`src/rtl/alu_seq_ctrl_pkg.sv`:
```
// alu_seq_pkg: shared types for the shift-ALU sequencer.
// Holds the request op encodings, the sequencer FSM state enum and
// small helpers used to size counters and to predict ALU read data.
package alu_seq_pkg;

   typedef enum logic [1:0] {
      OP_SHIFT = 2'b00,   // load shift amount (addr0 strobe)
      OP_PUSH  = 2'b01,   // push FIFO byte (addr1 strobe)
      OP_READ  = 2'b10,   // read ALU result (mode low)
      OP_RSVD  = 2'b11    // accepted, no ALU activity
   } op_t;

   typedef enum logic [2:0] {
      ST_IDLE   = 3'd0,
      ST_SETUP  = 3'd1,
      ST_STROBE = 3'd2,
      ST_HOLD   = 3'd3,
      ST_TURN1  = 3'd4,
      ST_READ   = 3'd5,
      ST_TURN2  = 3'd6,
      ST_RSVD   = 3'd7
   } state_t;

   // Largest of the four phase lengths; sets the shared down-counter width.
   function automatic int unsigned cyc_max(input int unsigned a, input int unsigned b,
                                           input int unsigned c, input int unsigned d);
      int unsigned m;
      m = a;
      if (b > m) m = b;
      if (c > m) m = c;
      if (d > m) m = d;
      return m;
   endfunction

   // Result the ALU should present: the upper byte of {f1,f0} shifted left.
   // A shift of 0 yields f1; otherwise (f1<<s)|(f0>>(8-s)) truncated to 8 bits.
   function automatic logic [7:0] shadow_expect(input logic [2:0] sh,
                                                input logic [7:0] f0,
                                                input logic [7:0] f1);
      logic [15:0] pair;
      pair = {f1, f0} << sh;
      return pair[15:8];
   endfunction

endpackage

```
`src/rtl/alu_seq_ctrl_if.sv`:
```
// alu_seq_ctrl_if: request/response bus between the core fabric and the
// ALU sequencer.
//
// Handshake: a requester raises x_valid with x_op/x_wdata stable and keeps
// all three unchanged until it sees x_ready high; the transfer happens on
// the rising clock edge where x_valid and x_ready are both high. x_ready is
// a one-cycle pulse. rsp_valid is a one-cycle pulse with no back-pressure;
// rsp_port/rsp_data are meaningful only while rsp_valid is high.
interface alu_seq_ctrl_if;

   logic       a_valid;
   logic       a_ready;
   logic [1:0] a_op;
   logic [7:0] a_wdata;

   logic       b_valid;
   logic       b_ready;
   logic [1:0] b_op;
   logic [7:0] b_wdata;

   logic       rsp_valid;
   logic       rsp_port;
   logic [7:0] rsp_data;

   modport master (
      output a_valid, a_op, a_wdata,
      output b_valid, b_op, b_wdata,
      input  a_ready, b_ready,
      input  rsp_valid, rsp_port, rsp_data
   );

   modport slave (
      input  a_valid, a_op, a_wdata,
      input  b_valid, b_op, b_wdata,
      output a_ready, b_ready,
      output rsp_valid, rsp_port, rsp_data
   );

endinterface

```
`src/rtl/alu_seq_ctrl_rr_arb.sv`:
```
// alu_seq_rr_arb: two-port round-robin arbiter.
// gnt is a combinational one-hot pick among the requesting ports; when the
// sequencer commits a grant (adv) the priority pointer moves to the port
// that was not granted. A lone requester always wins.
module alu_seq_rr_arb (
   input  logic       clk,
   input  logic       reset,
   input  logic [1:0] req,
   input  logic       adv,
   output logic [1:0] gnt
);

   logic ptr;   // 0: port A has priority, 1: port B has priority

   // Pick a winner; the pointer only matters when both ports request.
   always_comb begin
      gnt = 2'b00;
      if (req[0] && req[1]) gnt = ptr ? 2'b10 : 2'b01;
      else if (req[0])      gnt = 2'b01;
      else if (req[1])      gnt = 2'b10;
   end

   // Pointer moves past whichever port was just granted.
   always_ff @(posedge clk or negedge reset) begin
      if (!reset)                ptr <= 1'b0;
      else if (adv && (|gnt))    ptr <= gnt[0];
   end

endmodule

```
`src/rtl/alu_seq_ctrl.sv`:
```
// alu_seq_ctrl: shares the protection shift-ALU between CPU port A and the
// stream-loader port B. Each accepted request becomes a timed sequence of
// data-bus drive, addr0/addr1 strobe and mode cycles on the ALU pins, and
// the controller never drives the data bus while the ALU may be driving it.
//
// Optional build macro ALU_SHADOW_CHECK_EN: keeps a shadow of the ALU state
// and raises a sticky chk_err when read data disagrees with it. Without the
// macro the chk_err port and shadow logic are not present.
module alu_seq_ctrl
   import alu_seq_pkg::*;
#(
   parameter int unsigned SETUP_CYC = 1,
   parameter int unsigned PULSE_CYC = 2,
   parameter int unsigned HOLD_CYC  = 1,
   parameter int unsigned READ_CYC  = 2
) (
   input  logic          clk,
   input  logic          reset,
   alu_seq_ctrl_if.slave bus,
   output logic [7:0]    alu_dout,
   output logic          alu_doe,
   input  logic [7:0]    alu_din,
   output logic          alu_addr0,
   output logic          alu_addr1,
   output logic          alu_mode,
   output logic          alu_rst_n,
   output logic          busy,
   output state_t        state_dbg
`ifdef ALU_SHADOW_CHECK_EN
   ,
   output logic          chk_err
`endif
);

   localparam int unsigned CNT_MAX = cyc_max(SETUP_CYC, PULSE_CYC, HOLD_CYC, READ_CYC);
   localparam int unsigned CW      = $clog2(CNT_MAX + 1);

   localparam logic [CW-1:0] SETUP_LD = CW'(SETUP_CYC - 1);
   localparam logic [CW-1:0] PULSE_LD = CW'(PULSE_CYC - 1);
   localparam logic [CW-1:0] HOLD_LD  = CW'(HOLD_CYC - 1);
   localparam logic [CW-1:0] READ_LD  = CW'(READ_CYC - 1);
   localparam logic [CW-1:0] CNT_ONE  = CW'(1);
   localparam logic [CW-1:0] CNT_ZERO = '0;

   state_t        state;
   logic [CW-1:0] cnt;
   op_t           op_q;
   logic          port_q;

   logic          a_rdy_q;
   logic          b_rdy_q;
   logic          rsp_valid_q;
   logic          rsp_port_q;
   logic [7:0]    rsp_data_q;

   logic [1:0]    gnt;
   logic          grant_cycle;
   logic          last_cyc;
   logic          arb_adv;
   op_t           sel_op;
   logic [7:0]    sel_wdata;

   assign bus.a_ready   = a_rdy_q;
   assign bus.b_ready   = b_rdy_q;
   assign bus.rsp_valid = rsp_valid_q;
   assign bus.rsp_port  = rsp_port_q;
   assign bus.rsp_data  = rsp_data_q;
   assign state_dbg     = state;

   // The cycle where ready is high is the grant cycle; op/wdata come from
   // the granted port and are taken at the end of it.
   assign grant_cycle = a_rdy_q | b_rdy_q;
   assign sel_op      = op_t'(b_rdy_q ? bus.b_op : bus.a_op);
   assign sel_wdata   = b_rdy_q ? bus.b_wdata : bus.a_wdata;

   // Arbitrate in an idle, non-grant cycle, or on the final cycle of an
   // operation so the next grant lands on the first IDLE cycle.
   assign last_cyc = ((state == ST_HOLD) && (cnt == CNT_ZERO)) ||
                     (state == ST_TURN2) || (state == ST_RSVD);
   assign arb_adv  = (((state == ST_IDLE) && !grant_cycle) || last_cyc) && (|gnt);

   alu_seq_rr_arb u_arb (
      .clk   (clk),
      .reset (reset),
      .req   ({bus.b_valid, bus.a_valid}),
      .adv   (arb_adv),
      .gnt   (gnt)
   );

   // Sequencer FSM: every ALU pin, handshake and response output is a register here.
   always_ff @(posedge clk or negedge reset) begin
      if (!reset) begin
         state       <= ST_IDLE;
         cnt         <= CNT_ZERO;
         op_q        <= OP_SHIFT;
         port_q      <= 1'b0;
         a_rdy_q     <= 1'b0;
         b_rdy_q     <= 1'b0;
         rsp_valid_q <= 1'b0;
         rsp_port_q  <= 1'b0;
         rsp_data_q  <= 8'h00;
         alu_dout    <= 8'h00;
         alu_doe     <= 1'b0;
         alu_addr0   <= 1'b0;
         alu_addr1   <= 1'b0;
         alu_mode    <= 1'b1;
         alu_rst_n   <= 1'b0;
         busy        <= 1'b0;
      end else begin
         alu_rst_n   <= 1'b1;
         a_rdy_q     <= 1'b0;
         b_rdy_q     <= 1'b0;
         rsp_valid_q <= 1'b0;
         rsp_port_q  <= 1'b0;
         rsp_data_q  <= 8'h00;
         if (arb_adv) begin
            a_rdy_q <= gnt[0];
            b_rdy_q <= gnt[1];
         end

         case (state)
            ST_IDLE: begin
               if (grant_cycle) begin
                  port_q <= b_rdy_q;
                  op_q   <= sel_op;
                  busy   <= 1'b1;
                  case (sel_op)
                     OP_SHIFT, OP_PUSH: begin
                        state    <= ST_SETUP;
                        cnt      <= SETUP_LD;
                        alu_doe  <= 1'b1;
                        alu_dout <= sel_wdata;
                     end
                     OP_READ: begin
                        state <= ST_TURN1;
                     end
                     default: begin
                        state       <= ST_RSVD;
                        rsp_valid_q <= 1'b1;
                        rsp_port_q  <= b_rdy_q;
                     end
                  endcase
               end
            end

            ST_SETUP: begin
               if (cnt == CNT_ZERO) begin
                  state <= ST_STROBE;
                  cnt   <= PULSE_LD;
                  if (op_q == OP_SHIFT) alu_addr0 <= 1'b1;
                  else                  alu_addr1 <= 1'b1;
               end else begin
                  cnt <= cnt - CNT_ONE;
               end
            end

            ST_STROBE: begin
               if (cnt == CNT_ZERO) begin
                  state     <= ST_HOLD;
                  cnt       <= HOLD_LD;
                  alu_addr0 <= 1'b0;
                  alu_addr1 <= 1'b0;
                  if (HOLD_CYC == 1) begin
                     rsp_valid_q <= 1'b1;
                     rsp_port_q  <= port_q;
                  end
               end else begin
                  cnt <= cnt - CNT_ONE;
               end
            end

            ST_HOLD: begin
               if (cnt == CNT_ZERO) begin
                  state    <= ST_IDLE;
                  busy     <= 1'b0;
                  alu_doe  <= 1'b0;
                  alu_dout <= 8'h00;
               end else begin
                  cnt <= cnt - CNT_ONE;
                  if (cnt == CNT_ONE) begin
                     rsp_valid_q <= 1'b1;
                     rsp_port_q  <= port_q;
                  end
               end
            end

            ST_TURN1: begin
               state    <= ST_READ;
               cnt      <= READ_LD;
               alu_mode <= 1'b0;
            end

            ST_READ: begin
               if (cnt == CNT_ZERO) begin
                  state       <= ST_TURN2;
                  alu_mode    <= 1'b1;
                  rsp_valid_q <= 1'b1;
                  rsp_port_q  <= port_q;
                  rsp_data_q  <= alu_din;
               end else begin
                  cnt <= cnt - CNT_ONE;
               end
            end

            ST_TURN2: begin
               state <= ST_IDLE;
               busy  <= 1'b0;
            end

            ST_RSVD: begin
               state <= ST_IDLE;
               busy  <= 1'b0;
            end

            default: begin
               state <= ST_IDLE;
               busy  <= 1'b0;
            end
         endcase
      end
   end

`ifdef ALU_SHADOW_CHECK_EN
   logic [2:0] sh_shift;
   logic [7:0] sh_f0;
   logic [7:0] sh_f1;

   // Track ALU state from completed writes and flag any read that disagrees.
   always_ff @(posedge clk or negedge reset) begin
      if (!reset) begin
         sh_shift <= 3'd0;
         sh_f0    <= 8'h00;
         sh_f1    <= 8'h00;
         chk_err  <= 1'b0;
      end else begin
         if ((state == ST_HOLD) && (cnt == CNT_ZERO)) begin
            if (op_q == OP_SHIFT) begin
               sh_shift <= alu_dout[2:0];
            end else begin
               sh_f0 <= sh_f1;
               sh_f1 <= alu_dout;
            end
         end
         if ((state == ST_READ) && (cnt == CNT_ZERO) &&
             (alu_din != shadow_expect(sh_shift, sh_f0, sh_f1))) begin
            chk_err <= 1'b1;
         end
      end
   end
`endif

endmodule
```
`src/flat_wrapper.sv`:
```
// flat-port wrapper written by rule: the top's interface ports become plain ports
module alu_seq_ctrl_flat import alu_seq_pkg::*;
#(
   parameter int unsigned SETUP_CYC = 1,
   parameter int unsigned PULSE_CYC = 2,
   parameter int unsigned HOLD_CYC  = 1,
   parameter int unsigned READ_CYC  = 2
)
  (clk, reset, alu_dout, alu_doe, alu_din, alu_addr0, alu_addr1, alu_mode, alu_rst_n, busy, state_dbg, bus_a_valid, bus_a_op, bus_a_wdata, bus_b_valid, bus_b_op, bus_b_wdata, bus_a_ready, bus_b_ready, bus_rsp_valid, bus_rsp_port, bus_rsp_data);
  alu_seq_ctrl_if bus_i ();
  input  logic clk;
  input  logic reset;
  output logic [7:0] alu_dout;
  output logic alu_doe;
  input  logic [7:0] alu_din;
  output logic alu_addr0;
  output logic alu_addr1;
  output logic alu_mode;
  output logic alu_rst_n;
  output logic busy;
  output state_t state_dbg;
  input wire logic [$bits(bus_i.a_valid)-1:0] bus_a_valid;
  input wire logic [$bits(bus_i.a_op)-1:0] bus_a_op;
  input wire logic [$bits(bus_i.a_wdata)-1:0] bus_a_wdata;
  input wire logic [$bits(bus_i.b_valid)-1:0] bus_b_valid;
  input wire logic [$bits(bus_i.b_op)-1:0] bus_b_op;
  input wire logic [$bits(bus_i.b_wdata)-1:0] bus_b_wdata;
  output wire logic [$bits(bus_i.a_ready)-1:0] bus_a_ready;
  output wire logic [$bits(bus_i.b_ready)-1:0] bus_b_ready;
  output wire logic [$bits(bus_i.rsp_valid)-1:0] bus_rsp_valid;
  output wire logic [$bits(bus_i.rsp_port)-1:0] bus_rsp_port;
  output wire logic [$bits(bus_i.rsp_data)-1:0] bus_rsp_data;
  assign bus_i.a_valid = bus_a_valid;
  assign bus_i.a_op = bus_a_op;
  assign bus_i.a_wdata = bus_a_wdata;
  assign bus_i.b_valid = bus_b_valid;
  assign bus_i.b_op = bus_b_op;
  assign bus_i.b_wdata = bus_b_wdata;
  assign bus_a_ready = bus_i.a_ready;
  assign bus_b_ready = bus_i.b_ready;
  assign bus_rsp_valid = bus_i.rsp_valid;
  assign bus_rsp_port = bus_i.rsp_port;
  assign bus_rsp_data = bus_i.rsp_data;
  alu_seq_ctrl #(.SETUP_CYC(SETUP_CYC), .PULSE_CYC(PULSE_CYC), .HOLD_CYC(HOLD_CYC), .READ_CYC(READ_CYC)) u_core (.clk(clk), .reset(reset), .bus(bus_i), .alu_dout(alu_dout), .alu_doe(alu_doe), .alu_din(alu_din), .alu_addr0(alu_addr0), .alu_addr1(alu_addr1), .alu_mode(alu_mode), .alu_rst_n(alu_rst_n), .busy(busy), .state_dbg(state_dbg));
endmodule
```
`config.mk`:
```
export PLATFORM = asap7
export DESIGN_NAME = alu_seq_ctrl_flat
export DESIGN_NICKNAME = d
export VERILOG_FILES = /design/src/rtl/alu_seq_ctrl_pkg.sv /design/src/rtl/alu_seq_ctrl_if.sv /design/src/rtl/alu_seq_ctrl_rr_arb.sv /design/src/rtl/alu_seq_ctrl.sv /design/src/flat_wrapper.sv
export SDC_FILE = /design/constraint.sdc
export NUM_CORES = 1
export LEC_CHECK = 0
export BUFFER_PORTS_ARGS = -buffer_cell BUFx3_ASAP7_75t_R
export CORE_MARGIN = 1
export CORE_UTILIZATION = 45
export CORNER = BC
export CTS_CLUSTER_DIAMETER = 15
export CTS_CLUSTER_SIZE = 28
export DETAILED_ROUTE_END_ITERATION = 16
export HOLD_SLACK_MARGIN = 2.0
export MAX_ROUTING_LAYER = M5
export PLACE_DENSITY = 0.78
export SETUP_SLACK_MARGIN = 20.0
export SYNTH_ARGS = -nofsm -noshare
export SYNTH_HDL_FRONTEND = slang
export SYNTH_SLANG_ARGS = --single-unit
export TNS_END_PERCENT = 1
```
`constraint.sdc`:
```
# times in ps, capacitances in fF
create_clock -name clk -period 210 [get_ports clk]
set_clock_uncertainty 15 [all_clocks]
set_input_delay 21 -clock clk [delete_from_list [all_inputs] [get_ports clk]]
set_output_delay 21 -clock clk [all_outputs]
set_load 10 [all_outputs]
```
**Yosys cells after proc, flatten, opt, wreduce, memory -nomap -nowiden**

Index checks and enable logic that the tools add are counted.

- Bits in registers: 35
- Bits of input ports: 32
- Output and inout port bits: 29
- Word-level logic and storage cells: 123

- Add/sub/neg operators: 1
- Equality and inequality tests: 19
- Multiplexer cells: 53
- Bitwise operators: 1
- Reductions and logical operators: 32

Operators by type and width:

| kind | count |
|---|---|
| $mux W8 | 6 |
| $mux W1 | 21 |
| $pmux W3 S7 | 1 |
| $mux W2 | 10 |
| $pmux W8 S2 | 1 |
| $reduce_and A4 Y1 | 4 |
| $mux W3 | 5 |
| $eq A3 B3 Y1 const B | 4 |
| $ne A2 B1 Y1 const B | 5 |
| $pmux W2 S5 | 1 |
| $reduce_or A2 Y1 | 5 |
| $pmux W1 S3 | 3 |
| $ne A2 B2 Y1 const B | 4 |
| $pmux W1 S2 | 4 |
| $eq A3 B2 Y1 const B | 2 |
| $logic_not A2 Y1 | 3 |
| $pmux W3 S2 | 1 |
| $reduce_bool A2 Y1 | 3 |
| $logic_and A1 B1 Y1 | 5 |
| $reduce_and A5 Y1 | 1 |
| $reduce_bool A5 Y1 | 1 |
| $eq A2 B1 Y1 const B | 2 |
| $reduce_and A2 Y1 | 2 |
| $eq A3 B1 Y1 const B | 1 |
| other kinds (9) | 11 |

**Depth between registers and ports, before layout**

Gate-level depths: netlist of the first run.

- Word-level depth: 7
- Mapped depth: 6
- Mapped depth without buffers: 5

**Hierarchy**

A second synthesis of the first run with hierarchy kept.

- Cell total of the unflattened synthesis: 202
- Area, all modules: 27.950 um^2

By module, submodules not included:

| module | times used | cells each | area an instance (um^2) | sequential area each (um^2) |
|---|---|---|---|---|
| alu_seq_ctrl | 1 | 194 | 26.973 | 12.889 |
| alu_seq_rr_arb | 1 | 8 | 0.977 | 0.379 |

**Least setup slack after synthesis of the first run**

Ideal clock, no wire load.

- Path kind: flip-flop to flip-flop
- Start: reg u_core.state[2], in the netlist u_core.state_dbg[2]
- End: reg u_core.cnt[0]
- Setup time: 14.5 ps
- Arrival: 164.3 ps
- Data required time: 180.5 ps
- Slack: 16.1 ps
- Cell stages (with the launch flop): 6
- Buffers on the path: 0
- Clock period less this slack: 193.9 ps
- Path through: DFFASRHQNx1 INVx2 OA211x2 OR3x1 OA211x2 INVx2

- Cells in the longest elaborated chain, start to end: 4
- Elaborated cells on any way between the ends: 13
- Classes of those cells: 8 x eq/ne; 1 x mux; 4 x reduce/logical

Ends and longest elaborated chain:

| element | RTL line | source |
|---|---|---|
| start: declaration | alu_seq_ctrl.sv:45 | `state_t state;` |
| start signal: assignment | alu_seq_ctrl.sv:93 | `state <= ST_IDLE;` |
| start signal: assignment | alu_seq_ctrl.sv:129 | `state <= ST_SETUP;` |
| start signal: assignment | alu_seq_ctrl.sv:135 | `state <= ST_TURN1;` |
| $eq A3 B3 Y1 / $eq A3 B2 Y1 (equally long branches) | alu_seq_ctrl.sv:121 | `case (state)` |
| $reduce_or A2 Y1 (no source line) | n/a |  |
| $reduce_bool A5 Y1 (no source line) / $ne A2 B2 Y1 (equally long branches) | n/a |  |
| $reduce_and A4 Y1 (no source line) | n/a |  |
| end signal: assignment | alu_seq_ctrl.sv:153 | `cnt <= cnt - CNT_ONE;` |
| end signal: assignment | alu_seq_ctrl.sv:168 | `cnt <= cnt - CNT_ONE;` |
| end signal: assignment | alu_seq_ctrl.sv:179 | `cnt <= cnt - CNT_ONE;` |
| end: declaration | alu_seq_ctrl.sv:46 | `logic [CW-1:0] cnt;` |

Several ways; a longest one is shown, not always the timed one.
A chain may end at the register's enable or synchronous reset.

**Final worst setup path of the first run**

- Start: reg u_core.b_rdy_q, in the netlist u_core.bus.b_ready
- End: reg u_core.alu_dout[3]

- Cells in the longest elaborated chain, start to end: 5
- Elaborated cells on any way between the ends: 12
- Classes of those cells: 3 x eq/ne; 5 x mux; 1 x bitwise; 3 x reduce/logical

Ends and longest elaborated chain:

| element | RTL line | source |
|---|---|---|
| start: declaration | alu_seq_ctrl.sv:51 | `logic b_rdy_q;` |
| start signal: assignment | alu_seq_ctrl.sv:118 | `b_rdy_q <= gnt[1];` |
| $mux W2 | alu_seq_ctrl.sv:73 | `assign sel_op = op_t'(b_rdy_q ? bus.b_op : bus.a_op);` |
| $eq A2 B1 Y1 / $logic_not A2 Y1 (equally long branches) | alu_seq_ctrl.sv:127 | `case (sel_op)` |
| $reduce_or A2 Y1 | alu_seq_ctrl.sv:127 |  |
| $ne A2 B2 Y1 (no source line) | n/a |  |
| $reduce_and A4 Y1 (no source line) | n/a |  |
| end signal: assignment | alu_seq_ctrl.sv:132 | `alu_dout <= sel_wdata;` |
| end: declaration | alu_seq_ctrl.sv:20 | `output logic [7:0] alu_dout,` |

Several ways; a longest one is shown, not always the timed one. The select of a mux whose other input is x is not followed.

==> results.md, run 1 <==
- Compound-Gate Fraction of Synth Area: around a fifth
- Share of the core filled with cells in the final layout: 69.9%
- Post-route DRC: 0
- Area fraction in and, or, nand and nor cells after synthesis: between 20% and 30%
- Diode insertion count for antenna repair: 0
- Deepest level of the CTS H-tree: 2
- Mean number of vias per cell: 5.78
- Initial DRC count: 41
- Global Route M3 Usage: roughly 16%
- Post-synthesis area per instance: ~0.14 sq um
- Detailed-placement wirelength estimate: around 430 microns
- Placer congestion estimate: 0.546
- Count of final max-slew check failures: 0
- Post-placement cell count: 348
- Die Width: between 9 and 10 microns
- Final setup vio count: 0
- Clk pin slew, worst setup/hold paths: approximately 28 ps
- Status: finished, final reports clean
- Biggest area consumer among synthesized cells: DFFASRHQNx1_ASAP7_75t_R
- Classification of the worst-slack hold path: input port to async pin
- Clock insertion delay at the later pin of the skew report: 40 ps
- Part of the Yosys area used for sequential elements: 49.0%
- Commonest register cell after synthesis: DFFASRHQNx1_ASAP7_75t_R
- Wire length of the first global-routing pass: ~1000 microns
- Post-synthesis instance total: ~200
- Layout Cell Area excl Fill: around 41 sq um
- Pleak: 22.0 nW
- Die footprint: 95.2 sq um
- Setup repair after global routing missed its margin: true
- Max Fanout on Critical Path: 6
- Kind of end point of the critical path: flop
- Hold Fails Final Rpt: 0
- Sinks on Clock Net: 35
- Max Fclk: 5280 MHz
- Max-Slew Margin vs Limit: 62.2%
- Adder and majority gate portion of the synthesized area: 0%
- CTS buffer count: 5
- CTS root buf: BUFx2_ASAP7_75t_R
- Number of top-level pins: 61
- Port-buffer cells: 60
- Row count: 28
- GRT Residual Overflow: 0
- Total routed wirelength: slightly above 600 microns
- Minimum period implied by the final worst setup slack: between 150 and 200 ps
- Power density over the cells: 40500 nW/um^2
- Yosys top cell area share: 49.0%
- Maximum root-to-sink buffer count: 2
- Critical path class: flop to flop
- Most area-consuming cells after synthesis: DFFASRHQNx1_ASAP7_75t_R (49%), AND2x2_ASAP7_75t_R (7.4%), AO21x1_ASAP7_75t_R (5.5%)
- Data arrival time of the critical path: about 200 ps
- Routed vias: about 2400
- Max capacitance violation total: 0
- Slew at the pin closest to its max-slew limit: 121 ps
- List of cells traversed by the critical path: AND2x2, AO21x2, OAI21x1, AND4x1, AO21x2
- Placed inst area: 35.5 sq um
- Netlist area before placement: 27.1 sq um
- M4 Resource Use GR: 2.78%
- Library cell appearing most often on the critical path: AO21x2_ASAP7_75t_R
- Register bit count reported by yosys: 35
- Worst-path cell with the longest stage delay: DFFASRHQNx1_ASAP7_75t_R
- Largest net degree at the start of global routing: 36
- Final cycle utilization of the critical path: roughly nine tenths
- Final Hold Slack: 0.0190 ps
- Average detailed-routed wire length per instance: between 1 and 1.5 microns
- Antenna violation net count after detailed routing: 0
- Area share of xor/xnor cells in the synthesized design: less than 1%
- Worst endpoint required time: 225 ps
- VDD IR max: 8.30 mV
- Final layout net count: about 390
- Fraction of registers with async set or reset after synthesis: 100%
- Starting density of the core: 46.4%
- Combinational family with the most area after synthesis: simple AND/OR/NAND/NOR gates
- Syn. warnings: 1
- Overall die height: 9.76 microns
- Detailed Routing Iterations Pass 1: 3
- Post-route insts no fill: between 400 and 500
- Stage delay of the slowest cell on the critical path: approximately 52 ps
- Fraction of layout cells with a size suffix above 1: 52.2%
- GR Util All Layers: 10.4%
- Number of global-route vias before repair: 2185
- Type of origin of the critical path: flop
- Core footprint: between 50 and 60 sq um
- M2 track demand over resource: 17.6%
- Busiest metal layer after global routing: M2
- Clock tree from TritonCTS: done
- Cell variety after synth: 28
- Final sum of negative setup slack: 0 ps
- Synthesis-to-layout area growth: 50.6%
[per-layer routing]
metal	vias up	wire length (microns)
M1	927	-
M2	1250	223
M3	170	303
M4	35	61
M5	0	24
M6	0	0
M7	-	0
[synthesized netlist by cell type, drive strengths merged (2+ instances only)]
master,number
AO32,3
OA21,10
AO21,26
AND3,8
OR3,5
NAND2,9
INV,38
AOI21,5
BUF,10
OA211,3
AOI22,2
DFFASRHQN,35
AND2,23
AND4,11
OAI21,3
[through the flow]
stage               total power (W)  setup WS, ps
detailed placement          0.00137          11.2
finish                      0.00165          20.5
floorplan                   0.00120          21.8
CTS                         0.00157          14.4
global placement            0.00137          16.8
global route                0.00170          16.3
[cell usage in the layout, fill, tap and decap left out, types with 2 or more instances in the layout]
cell                     synthesis  final
TIEHIx1_ASAP7_75t_R              1     36
AND3x1_ASAP7_75t_R               7      7
INVx2_ASAP7_75t_R                3      2
INVx1_ASAP7_75t_R               34     34
INVx3_ASAP7_75t_R                0      2
OAI21x1_ASAP7_75t_R              3      4
BUFx2_ASAP7_75t_R                5     48
BUFx6f_ASAP7_75t_R               2      3
AND2x2_ASAP7_75t_R              23     23
BUFx3_ASAP7_75t_R                2     77
AO32x1_ASAP7_75t_R               3      3
AND4x1_ASAP7_75t_R              11     11
NAND2x1_ASAP7_75t_R              9      9
OA21x2_ASAP7_75t_R              10     10
AO21x1_ASAP7_75t_R              17     16
AO21x2_ASAP7_75t_R               9     10
DFFASRHQNx1_ASAP7_75t_R         35     35
AOI21x1_ASAP7_75t_R              5      5
OR3x1_ASAP7_75t_R                5      5
AOI22x1_ASAP7_75t_R              2      2
OA211x2_ASAP7_75t_R              3      3
[logic make-up (layout without fill, tap and decap cells)]
logic type | Yosys count | in the layout
AOI/OAI and AO/OA | 52 | 53
xor gates and xnor gates | 1 | 1
buffers and inverters | 48 | 170
DFF | 35 | 35
other | 1 | 36
and+or+nand+nor | 60 | 61
[critical path: cells and delay by family, from the launching register on]
family	cells	cell delay, ps
simple gates	2	49
compound gates	3	63
flops	1	52
[timing repair]
| action | CTS | global route |
|---|---|---|
| hold buffers | 42 | 1 |
| cloned | 1 | 1 |
| endpoints found under the setup margin | 11 | 16 |
| setup buffers | 0 | 11 |
| gates resized for setup | 1 | 4 |
| pin swaps | 1 | 4 |
| endpoints found under the hold margin | 56 | 1 |
[worst paths after layout]
path	from	cells after the start	endpoint	slack, ps
max	u_core.bus.b_ready	5	u_core.alu_dout[3]	21
min	reset	3	u_core.state_dbg[0]	0.02
max reg2reg	u_core.bus.b_ready	5	u_core.alu_dout[3]	21
min reg2reg	u_core.alu_addr1	1	u_core.alu_addr1	25
max in group asynchronous	reset	3	u_core.alu_mode	135
min in group clk	bus_b_wdata[1]	4	u_core.alu_dout[1]	2
[report_power, final]
part           internal [W]  switching [W]  total (W)
combinational      0.000488       0.000619    0.00111
sequential         0.000321      0.0000539   0.000375
clock             0.0000714      0.0000961   0.000168
[area by class of cell]
cell class,count,area [sq um]
Sequential cell,35,13.3
Clock inverter,2,0.175
Tap cell,56,1.63
Timing Repair Buffer,124,10.4
Inverter,38,1.76
Multi-Input combinational cell,115,11.4
Fill cell,325,17.6
Clock buffer,6,0.598
Tie cell,36,1.57
[state kept, by name, summed over array words and instances (netlist names), 2 cells and up]
| register | count |
|---|---|
| u_core.op_q | 2 |
| u_core.bus.rsp_data | 8 |
| u_core.state_dbg | 3 |
| u_core.alu_dout | 8 |
| u_core.cnt | 2 |
No activity file was read; power rests on OpenSTA's default activity.
==> inputs of run 2 (changes only) <==
--- a/config.mk
+++ b/config.mk
@@ -6,6 +6,7 @@
 export NUM_CORES = 1
 export LEC_CHECK = 0
 export BUFFER_PORTS_ARGS = -buffer_cell BUFx3_ASAP7_75t_R
+export CORE_ASPECT_RATIO = 1.4
 export CORE_MARGIN = 1
 export CORE_UTILIZATION = 45
 export CORNER = BC
==> run 2 against run 1 <==
Compared with the run above:
- clock power about the same
- count of clock-buffer cells in the layout unchanged
- cell area decreased by 0.18%
==> results.md, run 2 (synthesis results as in run 1) <==
- Status: finished, final reports clean (unchanged)
- M4 Resource Use GR: 2.35% (was 2.78%)
- Routed vias: 2321 (was 2382)
- Synthesis-to-layout area growth: 50.3% (was 50.6%)
- DP Worst Slack: 16.1 ps (was 11.2 ps)
- Kind of end point of the critical path: flop (unchanged)
- Initial DRC count: 48 (was 41)
- Global Route M3 Usage: 21.5% (was 16.1%)
- Worst endpoint required time: 223 ps (was 225 ps)
- Largest net degree at the start of global routing: 36 (unchanged)
- Average detailed-routed wire length per instance: 1.57 microns (was 1.49 microns)
- Clock Power Share: 10.2% (about the same)
- Commonest non-fill, non-tap cell in the layout: BUFx3_ASAP7_75t_R (unchanged)
- Sinks on Clock Net: 35 (unchanged)
- Pleak: 22.0 nW (about the same)
- GR Util All Layers: 11.5% (was 10.4%)
- Internal portion of total power: 0.000867 W (was 0.000881 W)
- M4 layer wire length in the routed design: 39 microns (was 61 microns)
- Data arrival time of the critical path: 205 ps (was 204 ps)
- Share of power burned in combinational logic: 66.5% (was 67.1%)
- Switching Fraction: 46.7% (was 46.6%)
- Final sum of negative setup slack: 0 ps (unchanged)
- Total routed wirelength: 655 microns (was 613 microns)
- Number of global-route vias before repair: 2450 (was 2185)
- Placer congestion estimate: 0.544 (was 0.546)
- Antenna violation net count after detailed routing: 0 (unchanged)
- Smallest setup slack after layout: 18.3 ps (was 20.5 ps)
- Detailed-placement wirelength estimate: 451 microns (was 427 microns)
- Critical path class: flop to flop (unchanged)
- Clock tree from TritonCTS: done (unchanged)
- Port-buffer cells: 60 (unchanged)
- M2 track demand over resource: 14.5% (was 17.6%)
- Max-Slew Margin vs Limit: 63.4% (was 62.2%)
- Leading cell types in the layout, fill and taps excluded: BUFx3_ASAP7_75t_R (71), BUFx2_ASAP7_75t_R (49), TIEHIx1_ASAP7_75t_R (36) (was BUFx3_ASAP7_75t_R (77), BUFx2_ASAP7_75t_R (48), TIEHIx1_ASAP7_75t_R (36))
- Deepest level of the CTS H-tree: 2 (unchanged)
- Final setup vio count: 0 (unchanged)
- Slew at the pin closest to its max-slew limit: 117 ps (was 121 ps)
- Die footprint: 95.7 sq um (was 95.2 sq um)
- Setup repair after global routing missed its margin: true (unchanged)
- Mean number of vias per cell: 5.58 (was 5.78)
- Maximum root-to-sink buffer count: 2 (unchanged)
- Die Width: 8.56 microns (was 9.76 microns)
- M3 wire len: 373 microns (was 303 microns)
- Max Fanout on Critical Path: 8 (was 6)
- CTS buffer count: 5 (unchanged)
- Overall die height: 11.2 microns (was 9.76 microns)
- Wl on M2: 191 microns (was 223 microns)
- End of the worst register-to-register path: u_core.bus.rsp_data[2] (was u_core.alu_dout[3])
- Final cycle utilization of the critical path: 91.3% (was 90.2%)
- Post-route DRC: 0 (unchanged)
- Starting density of the core: 46.9% (was 46.4%)
- Worst reg-to-reg path cell count: 5 (unchanged)
- Minimum period implied by the final worst setup slack: 192 ps (was 189 ps)
- Max Fclk: 5220 MHz (was 5280 MHz)
- Count of final max-slew check failures: 0 (unchanged)
- FF-to-FF setup slack: 18 ps (was 21 ps)
- GRT Residual Overflow: 0 (unchanged)
- VDD IR max: 9.45 mV (was 8.30 mV)
- Power density over the cells: 39900 nW/um^2 (was 40500 nW/um^2)
- Sequential power share: 23.4% (was 22.7%)
- Busiest metal layer after global routing: M3 (was M2)
- Clk pin slew, worst setup/hold paths: 28 ps (about the same)
- Fraction of layout cells with a size suffix above 1: 52.0% (was 52.2%)
- Wire length of the first global-routing pass: 1070 microns (was 1010 microns)
- Number of top-level pins: 61 (unchanged)
- Detailed Routing Iterations Pass 1: 3 (unchanged)
- Clock insertion delay at the later pin of the skew report: 40 ps (about the same)
- CTS root buf: BUFx2_ASAP7_75t_R (unchanged)
- Classification of the worst-slack hold path: input port to async pin (unchanged)
- Diode insertion count for antenna repair: 0 (unchanged)
- Final layout net count: 381 (was 387)
- Reported net switching power: 0.000759 W (was 0.000769 W)
- Core footprint: 57.7 sq um (was 58.4 sq um)
- Startpoint of the worst register-to-register path: u_core.cnt[1] (was u_core.bus.b_ready)
- Type of origin of the critical path: flop (unchanged)
- Max capacitance violation total: 0 (unchanged)
- Hold Fails Final Rpt: 0 (unchanged)
- Row count: 33 (was 28)
-- run 2: changes by cell type in the layout (fill, tap and decap cells not counted) --
cell	delta
OR3x1_ASAP7_75t_R	-1
BUFx12f_ASAP7_75t_R	+1
OR3x2_ASAP7_75t_R	+1
OAI21x1_ASAP7_75t_R	-1
AO21x1_ASAP7_75t_R	+1
AO21x2_ASAP7_75t_R	-1
BUFx2_ASAP7_75t_R	+1
BUFx4f_ASAP7_75t_R	-1
BUFx6f_ASAP7_75t_R	+1
BUFx3_ASAP7_75t_R	-6
NAND2x1_ASAP7_75t_R	-1
-- run 2: layout make-up --
| type | count | area (sq um) |
|---|---|---|
| well taps | 66 | 1.92 |
| clock inverters | 2 | 0.175 |
| clock buffers | 6 | 0.598 |
| tie cells | 36 | 1.57 |
| multi-input cells | 113 | 11.2 |
| flip-flops and latches | 35 | 13.3 |
| repair buffers | 120 | 10.3 |
| inverters | 38 | 1.76 |
| fillers | 274 | 17.0 |
-- run 2: per-layer routing --
layer	vias to the layer above	part of all wire [%]
M1	912	-
M2	1232	29
M3	129	57
M4	48	6.0
M5	0	7.5
M6	0	0
M7	-	0
-- run 2: metrics by stage --
stage / hold WS, ps / total power [W] / cells / utilization, % / area (sq um)
6_report: 0.184 / 0.00163 / 416 / 70.5 / 40.7
5_1_grt: 2.88 / 0.00167 / 416 / 70.5 / 40.7
4_1_cts: 2.76 / 0.00161 / 414 / 70.2 / 40.5
3_5_place_dp: 13.7 / 0.00138 / 357 / 61.9 / 35.8
3_3_place_gp: 13.9 / 0.00137 / 357 / 61.9 / 35.8
2_1_floorplan: -19.8 / 0.00120 / 232 / - / 28.6
-- run 2: critical path, cell delays in order, from the launching register on --
cell and delay [ps]:
DFFASRHQNx1_ASAP7_75t_R 57, BUFx3_ASAP7_75t_R 21, NAND2x1_ASAP7_75t_R 10, OR3x1_ASAP7_75t_R 28
NOR2x1_ASAP7_75t_R 24, AND2x2_ASAP7_75t_R 22
-- run 2: worst max-delay path by stage --
stage	start	to	slack, ps	cells past startpoint
floorplan	u_core.state_dbg[2]	u_core.cnt[0]	22	5
global placement	u_core.state_dbg[2]	u_core.cnt[0]	18	6
detailed placement	u_core.bus.b_ready	u_core.alu_dout[4]	16	6
CTS	u_core.state_dbg[0]	u_core.bus.rsp_port	19	6
global route	u_core.bus.b_ready	u_core.alu_dout[4]	14	6
finish	u_core.cnt[1]	u_core.bus.rsp_data[2]	18	5
-- run 2: power groups by stage --
stage | combinational [W] | clock [W] | sequential [W]
after detailed placement | 0.000995 | 0 | 0.000387
after global routing | 0.00112 | 0.000173 | 0.000385
after CTS | 0.00106 | 0.000166 | 0.000381
after global placement | 0.000989 | 0 | 0.000385
final | 0.00108 | 0.000165 | 0.000380
after floorplan | 0.000824 | 0 | 0.000375
-- run 2: repair_timing --
| item | CTS | global route |
|---|---|---|
| hold buffers | 44 | 0 |
| gates resized for setup | 5 | 0 |
| endpoints found under the hold margin | 57 | 0 |
| pin swaps | 3 | 3 |
| setup endpoints to repair | 21 | 25 |
| setup buffers | 5 | 2 |
==> inputs of run 3 (changes only) <==
==> constraint.sdc (replaced) <==
# times in ps, capacitances in fF
create_clock -name clk -period 210 [get_ports clk]
set_clock_uncertainty 15 [all_clocks]
set_input_delay 10.5 -clock clk [delete_from_list [all_inputs] [get_ports clk]]
set_output_delay 10.5 -clock clk [all_outputs]
set_load 10 [all_outputs]
==> run 3 against run 2 <==
Compared with the run above:
- worst setup slack is essentially flat
- sequential power is essentially flat
- global-route usage grew 0.41 points
- total power grew 2.2%
- count of clock-buffer cells in the layout is the same
- first-iteration DRC count grew 23%
- routed wire length grew 4.4%
- via count grew 3.7%
- maximum frequency is essentially flat
- flip-flop and latch count is the same
- non-clock buffer count grew 21
- hold slack gained 1.3 ps
==> results.md, run 3 (synthesis results as in run 1) <==
- Die Width: 8.56 microns (unchanged)
- Critical path class: flop to flop (unchanged)
- Total routed wirelength: 684 microns (was 655 microns)
- Area occupied by registers: 13.3 sq um (unchanged)
- Diode insertion count for antenna repair: 0 (unchanged)
- Max-Slew Margin vs Limit: 65.1% (was 63.4%)
- Count of final max-slew check failures: 0 (unchanged)
- Deepest level of the CTS H-tree: 2 (unchanged)
- Post-route DRC: 0 (unchanged)
- Mean number of vias per cell: 5.51 (was 5.58)
- Max Fanout on Critical Path: 10 (was 8)
- Port-buffer cells: 60 (unchanged)
- DP Worst Slack: 16.1 ps (unchanged)
- Clk pin slew, worst setup/hold paths: 27 ps (was 28 ps)
- FF-to-FF setup slack: 18 ps (about the same)
- Placed inst area: 35.8 sq um (unchanged)
- Average detailed-routed wire length per instance: 1.57 microns (about the same)
- Row count: 33 (unchanged)
- Slew at the pin closest to its max-slew limit: 112 ps (was 117 ps)
- Smallest setup slack after layout: 18.3 ps (about the same)
- Placer congestion estimate: 0.544 (unchanged)
- Max Fclk: 5220 MHz (about the same)
- Final Hold Slack: 1.49 ps (was 0.184 ps)
- Hold Fails Final Rpt: 0 (unchanged)
- Initial DRC count: 59 (was 48)
- Detailed Routing Iterations Pass 1: 3 (unchanged)
- Final setup vio count: 0 (unchanged)
- Detailed-placement wirelength estimate: 451 microns (unchanged)
- CTS buffer count: 5 (unchanged)
- Power density over the cells: 39200 nW/um^2 (was 39900 nW/um^2)
- VDD IR max: 9.21 mV (was 9.45 mV)
- Sinks on Clock Net: 35 (unchanged)
- Worst endpoint required time: 221 ps (was 223 ps)
- Layout Cell Area excl Fill: 42.4 sq um (was 40.7 sq um)
- Routed vias: 2408 (was 2321)
- Wire length of the first global-routing pass: 1120 microns (was 1070 microns)
- Leading cell types in the layout, fill and taps excluded: BUFx3_ASAP7_75t_R (74), BUFx2_ASAP7_75t_R (66), TIEHIx1_ASAP7_75t_R (36) (was BUFx3_ASAP7_75t_R (71), BUFx2_ASAP7_75t_R (49), TIEHIx1_ASAP7_75t_R (36))
- Pleak: 23.2 nW (was 22.0 nW)
- Synthesis-to-layout area growth: 56.5% (was 50.3%)
- CTS root buf: BUFx2_ASAP7_75t_R (unchanged)
- Number of global-route vias before repair: 2511 (was 2450)
- Number of top-level pins: 61 (unchanged)
- Data arrival time of the critical path: 203 ps (was 205 ps)
- Final sum of negative setup slack: 0 ps (unchanged)
- GR Util All Layers: 11.9% (was 11.5%)
- Classification of the worst-slack hold path: input port to flop (was input port to async pin)
- Type of origin of the critical path: flop (unchanged)
- Fill count: 247 (was 274)
- Fraction of layout cells with a size suffix above 1: 54.7% (was 52.0%)
- Clock tree from TritonCTS: done (unchanged)
- Status: finished, final reports clean (unchanged)
- Maximum root-to-sink buffer count: 2 (unchanged)
- Final layout net count: 402 (was 381)
- Kind of end point of the critical path: flop (unchanged)
- Die footprint: 95.7 sq um (unchanged)
- Setup repair after global routing missed its margin: true (unchanged)
- GRT Residual Overflow: 0 (unchanged)
- Share of the core filled with cells in the final layout: 73.4% (was 70.5%)
- Largest net degree at the start of global routing: 36 (unchanged)
- Minimum period implied by the final worst setup slack: 192 ps (about the same)
- Final cycle utilization of the critical path: 91.3% (about the same)
- Clock insertion delay at the later pin of the skew report: 40 ps (about the same)
- Multi-input logic area: 11.2 sq um (about the same)
- Antenna violation net count after detailed routing: 0 (unchanged)
- Max capacitance violation total: 0 (unchanged)
- Commonest non-fill, non-tap cell in the layout: BUFx3_ASAP7_75t_R (unchanged)
- Overall die height: 11.2 microns (unchanged)
- Core footprint: 57.7 sq um (unchanged)
- Starting density of the core: 46.9% (unchanged)
-- run 3: cell types whose count changed in the layout (fill, tap and decap cells not counted) --
cell / previous run / this run
BUFx3_ASAP7_75t_R: 71 / 74
AND2x2_ASAP7_75t_R: 23 / 22
BUFx2_ASAP7_75t_R: 49 / 66
AND2x4_ASAP7_75t_R: 0 / 1
BUFx4f_ASAP7_75t_R: 0 / 1
-- run 3: timing repair --
item                       4_1_cts  5_1_grt
setup buffers                    5        6
hold buffers                    61        0
pin swaps                        3        6
hold endpoints to repair        62        0
setup endpoints to repair       20       23
gates resized for setup          5        2
-- run 3: worst paths after layout --
kind                                      from                 end  depth (start not counted)
max in group asynchronous                reset     u_core.alu_mode                          4
hold / removal                  bus_a_wdata[4]  u_core.alu_dout[4]                          5
min in group asynchronous                reset       u_core.cnt[1]                          4
hold reg to reg               u_core.alu_addr0    u_core.alu_addr0                          1
setup / recovery           u_core.state_dbg[0]       u_core.cnt[0]                          6
setup reg to reg           u_core.state_dbg[0]       u_core.cnt[0]                          6
-- run 3: critical path: stages, from the launching register on --
cell and delay (ps):
DFFASRHQNx1_ASAP7_75t_R 57, BUFx6f_ASAP7_75t_R 22, BUFx12f_ASAP7_75t_R 14, OA21x2_ASAP7_75t_R 17
OR3x1_ASAP7_75t_R 20, OA211x2_ASAP7_75t_R 27, INVx2_ASAP7_75t_R 5
-- run 3: layout make-up --
type	count	area share, %
inverters	38	4.16
well taps	66	4.54
clock buffers	6	1.41
repair buffers	141	28.0
tie cells	36	3.71
flip-flops and latches	35	31.3
multi-input cells	113	26.4
clock inverters	2	0.413
-- run 3: power by group --
| part | leakage, nW | total, W | internal [W] | switching [W] |
|---|---|---|---|---|
| combinational | 18.9 | 0.00112 | 0.000501 | 0.000615 |
| clock | 0.576 | 0.000165 | 0.0000712 | 0.0000937 |
| sequential | 3.80 | 0.000381 | 0.000321 | 0.0000602 |
| total | 23.2 | 0.00166 | 0.000893 | 0.000769 |
-- run 3: through the flow --
| step | power, W | std cells |
|---|---|---|
| detailed placement | 0.00138 | 357 |
| CTS | 0.00163 | 431 |
| floorplan | 0.00120 | 232 |
| finish | 0.00166 | 437 |
| global route | 0.00171 | 437 |
| global placement | 0.00137 | 357 |
-- run 3: layer usage --
layer	vias up	wire [microns]	global-route usage (%)
M6	0	0	-
M7	-	0	-
M4	47	44	2.39
M3	143	388	22.2
M5	0	51	4.35
M1	954	-	-
M2	1264	200	15.2
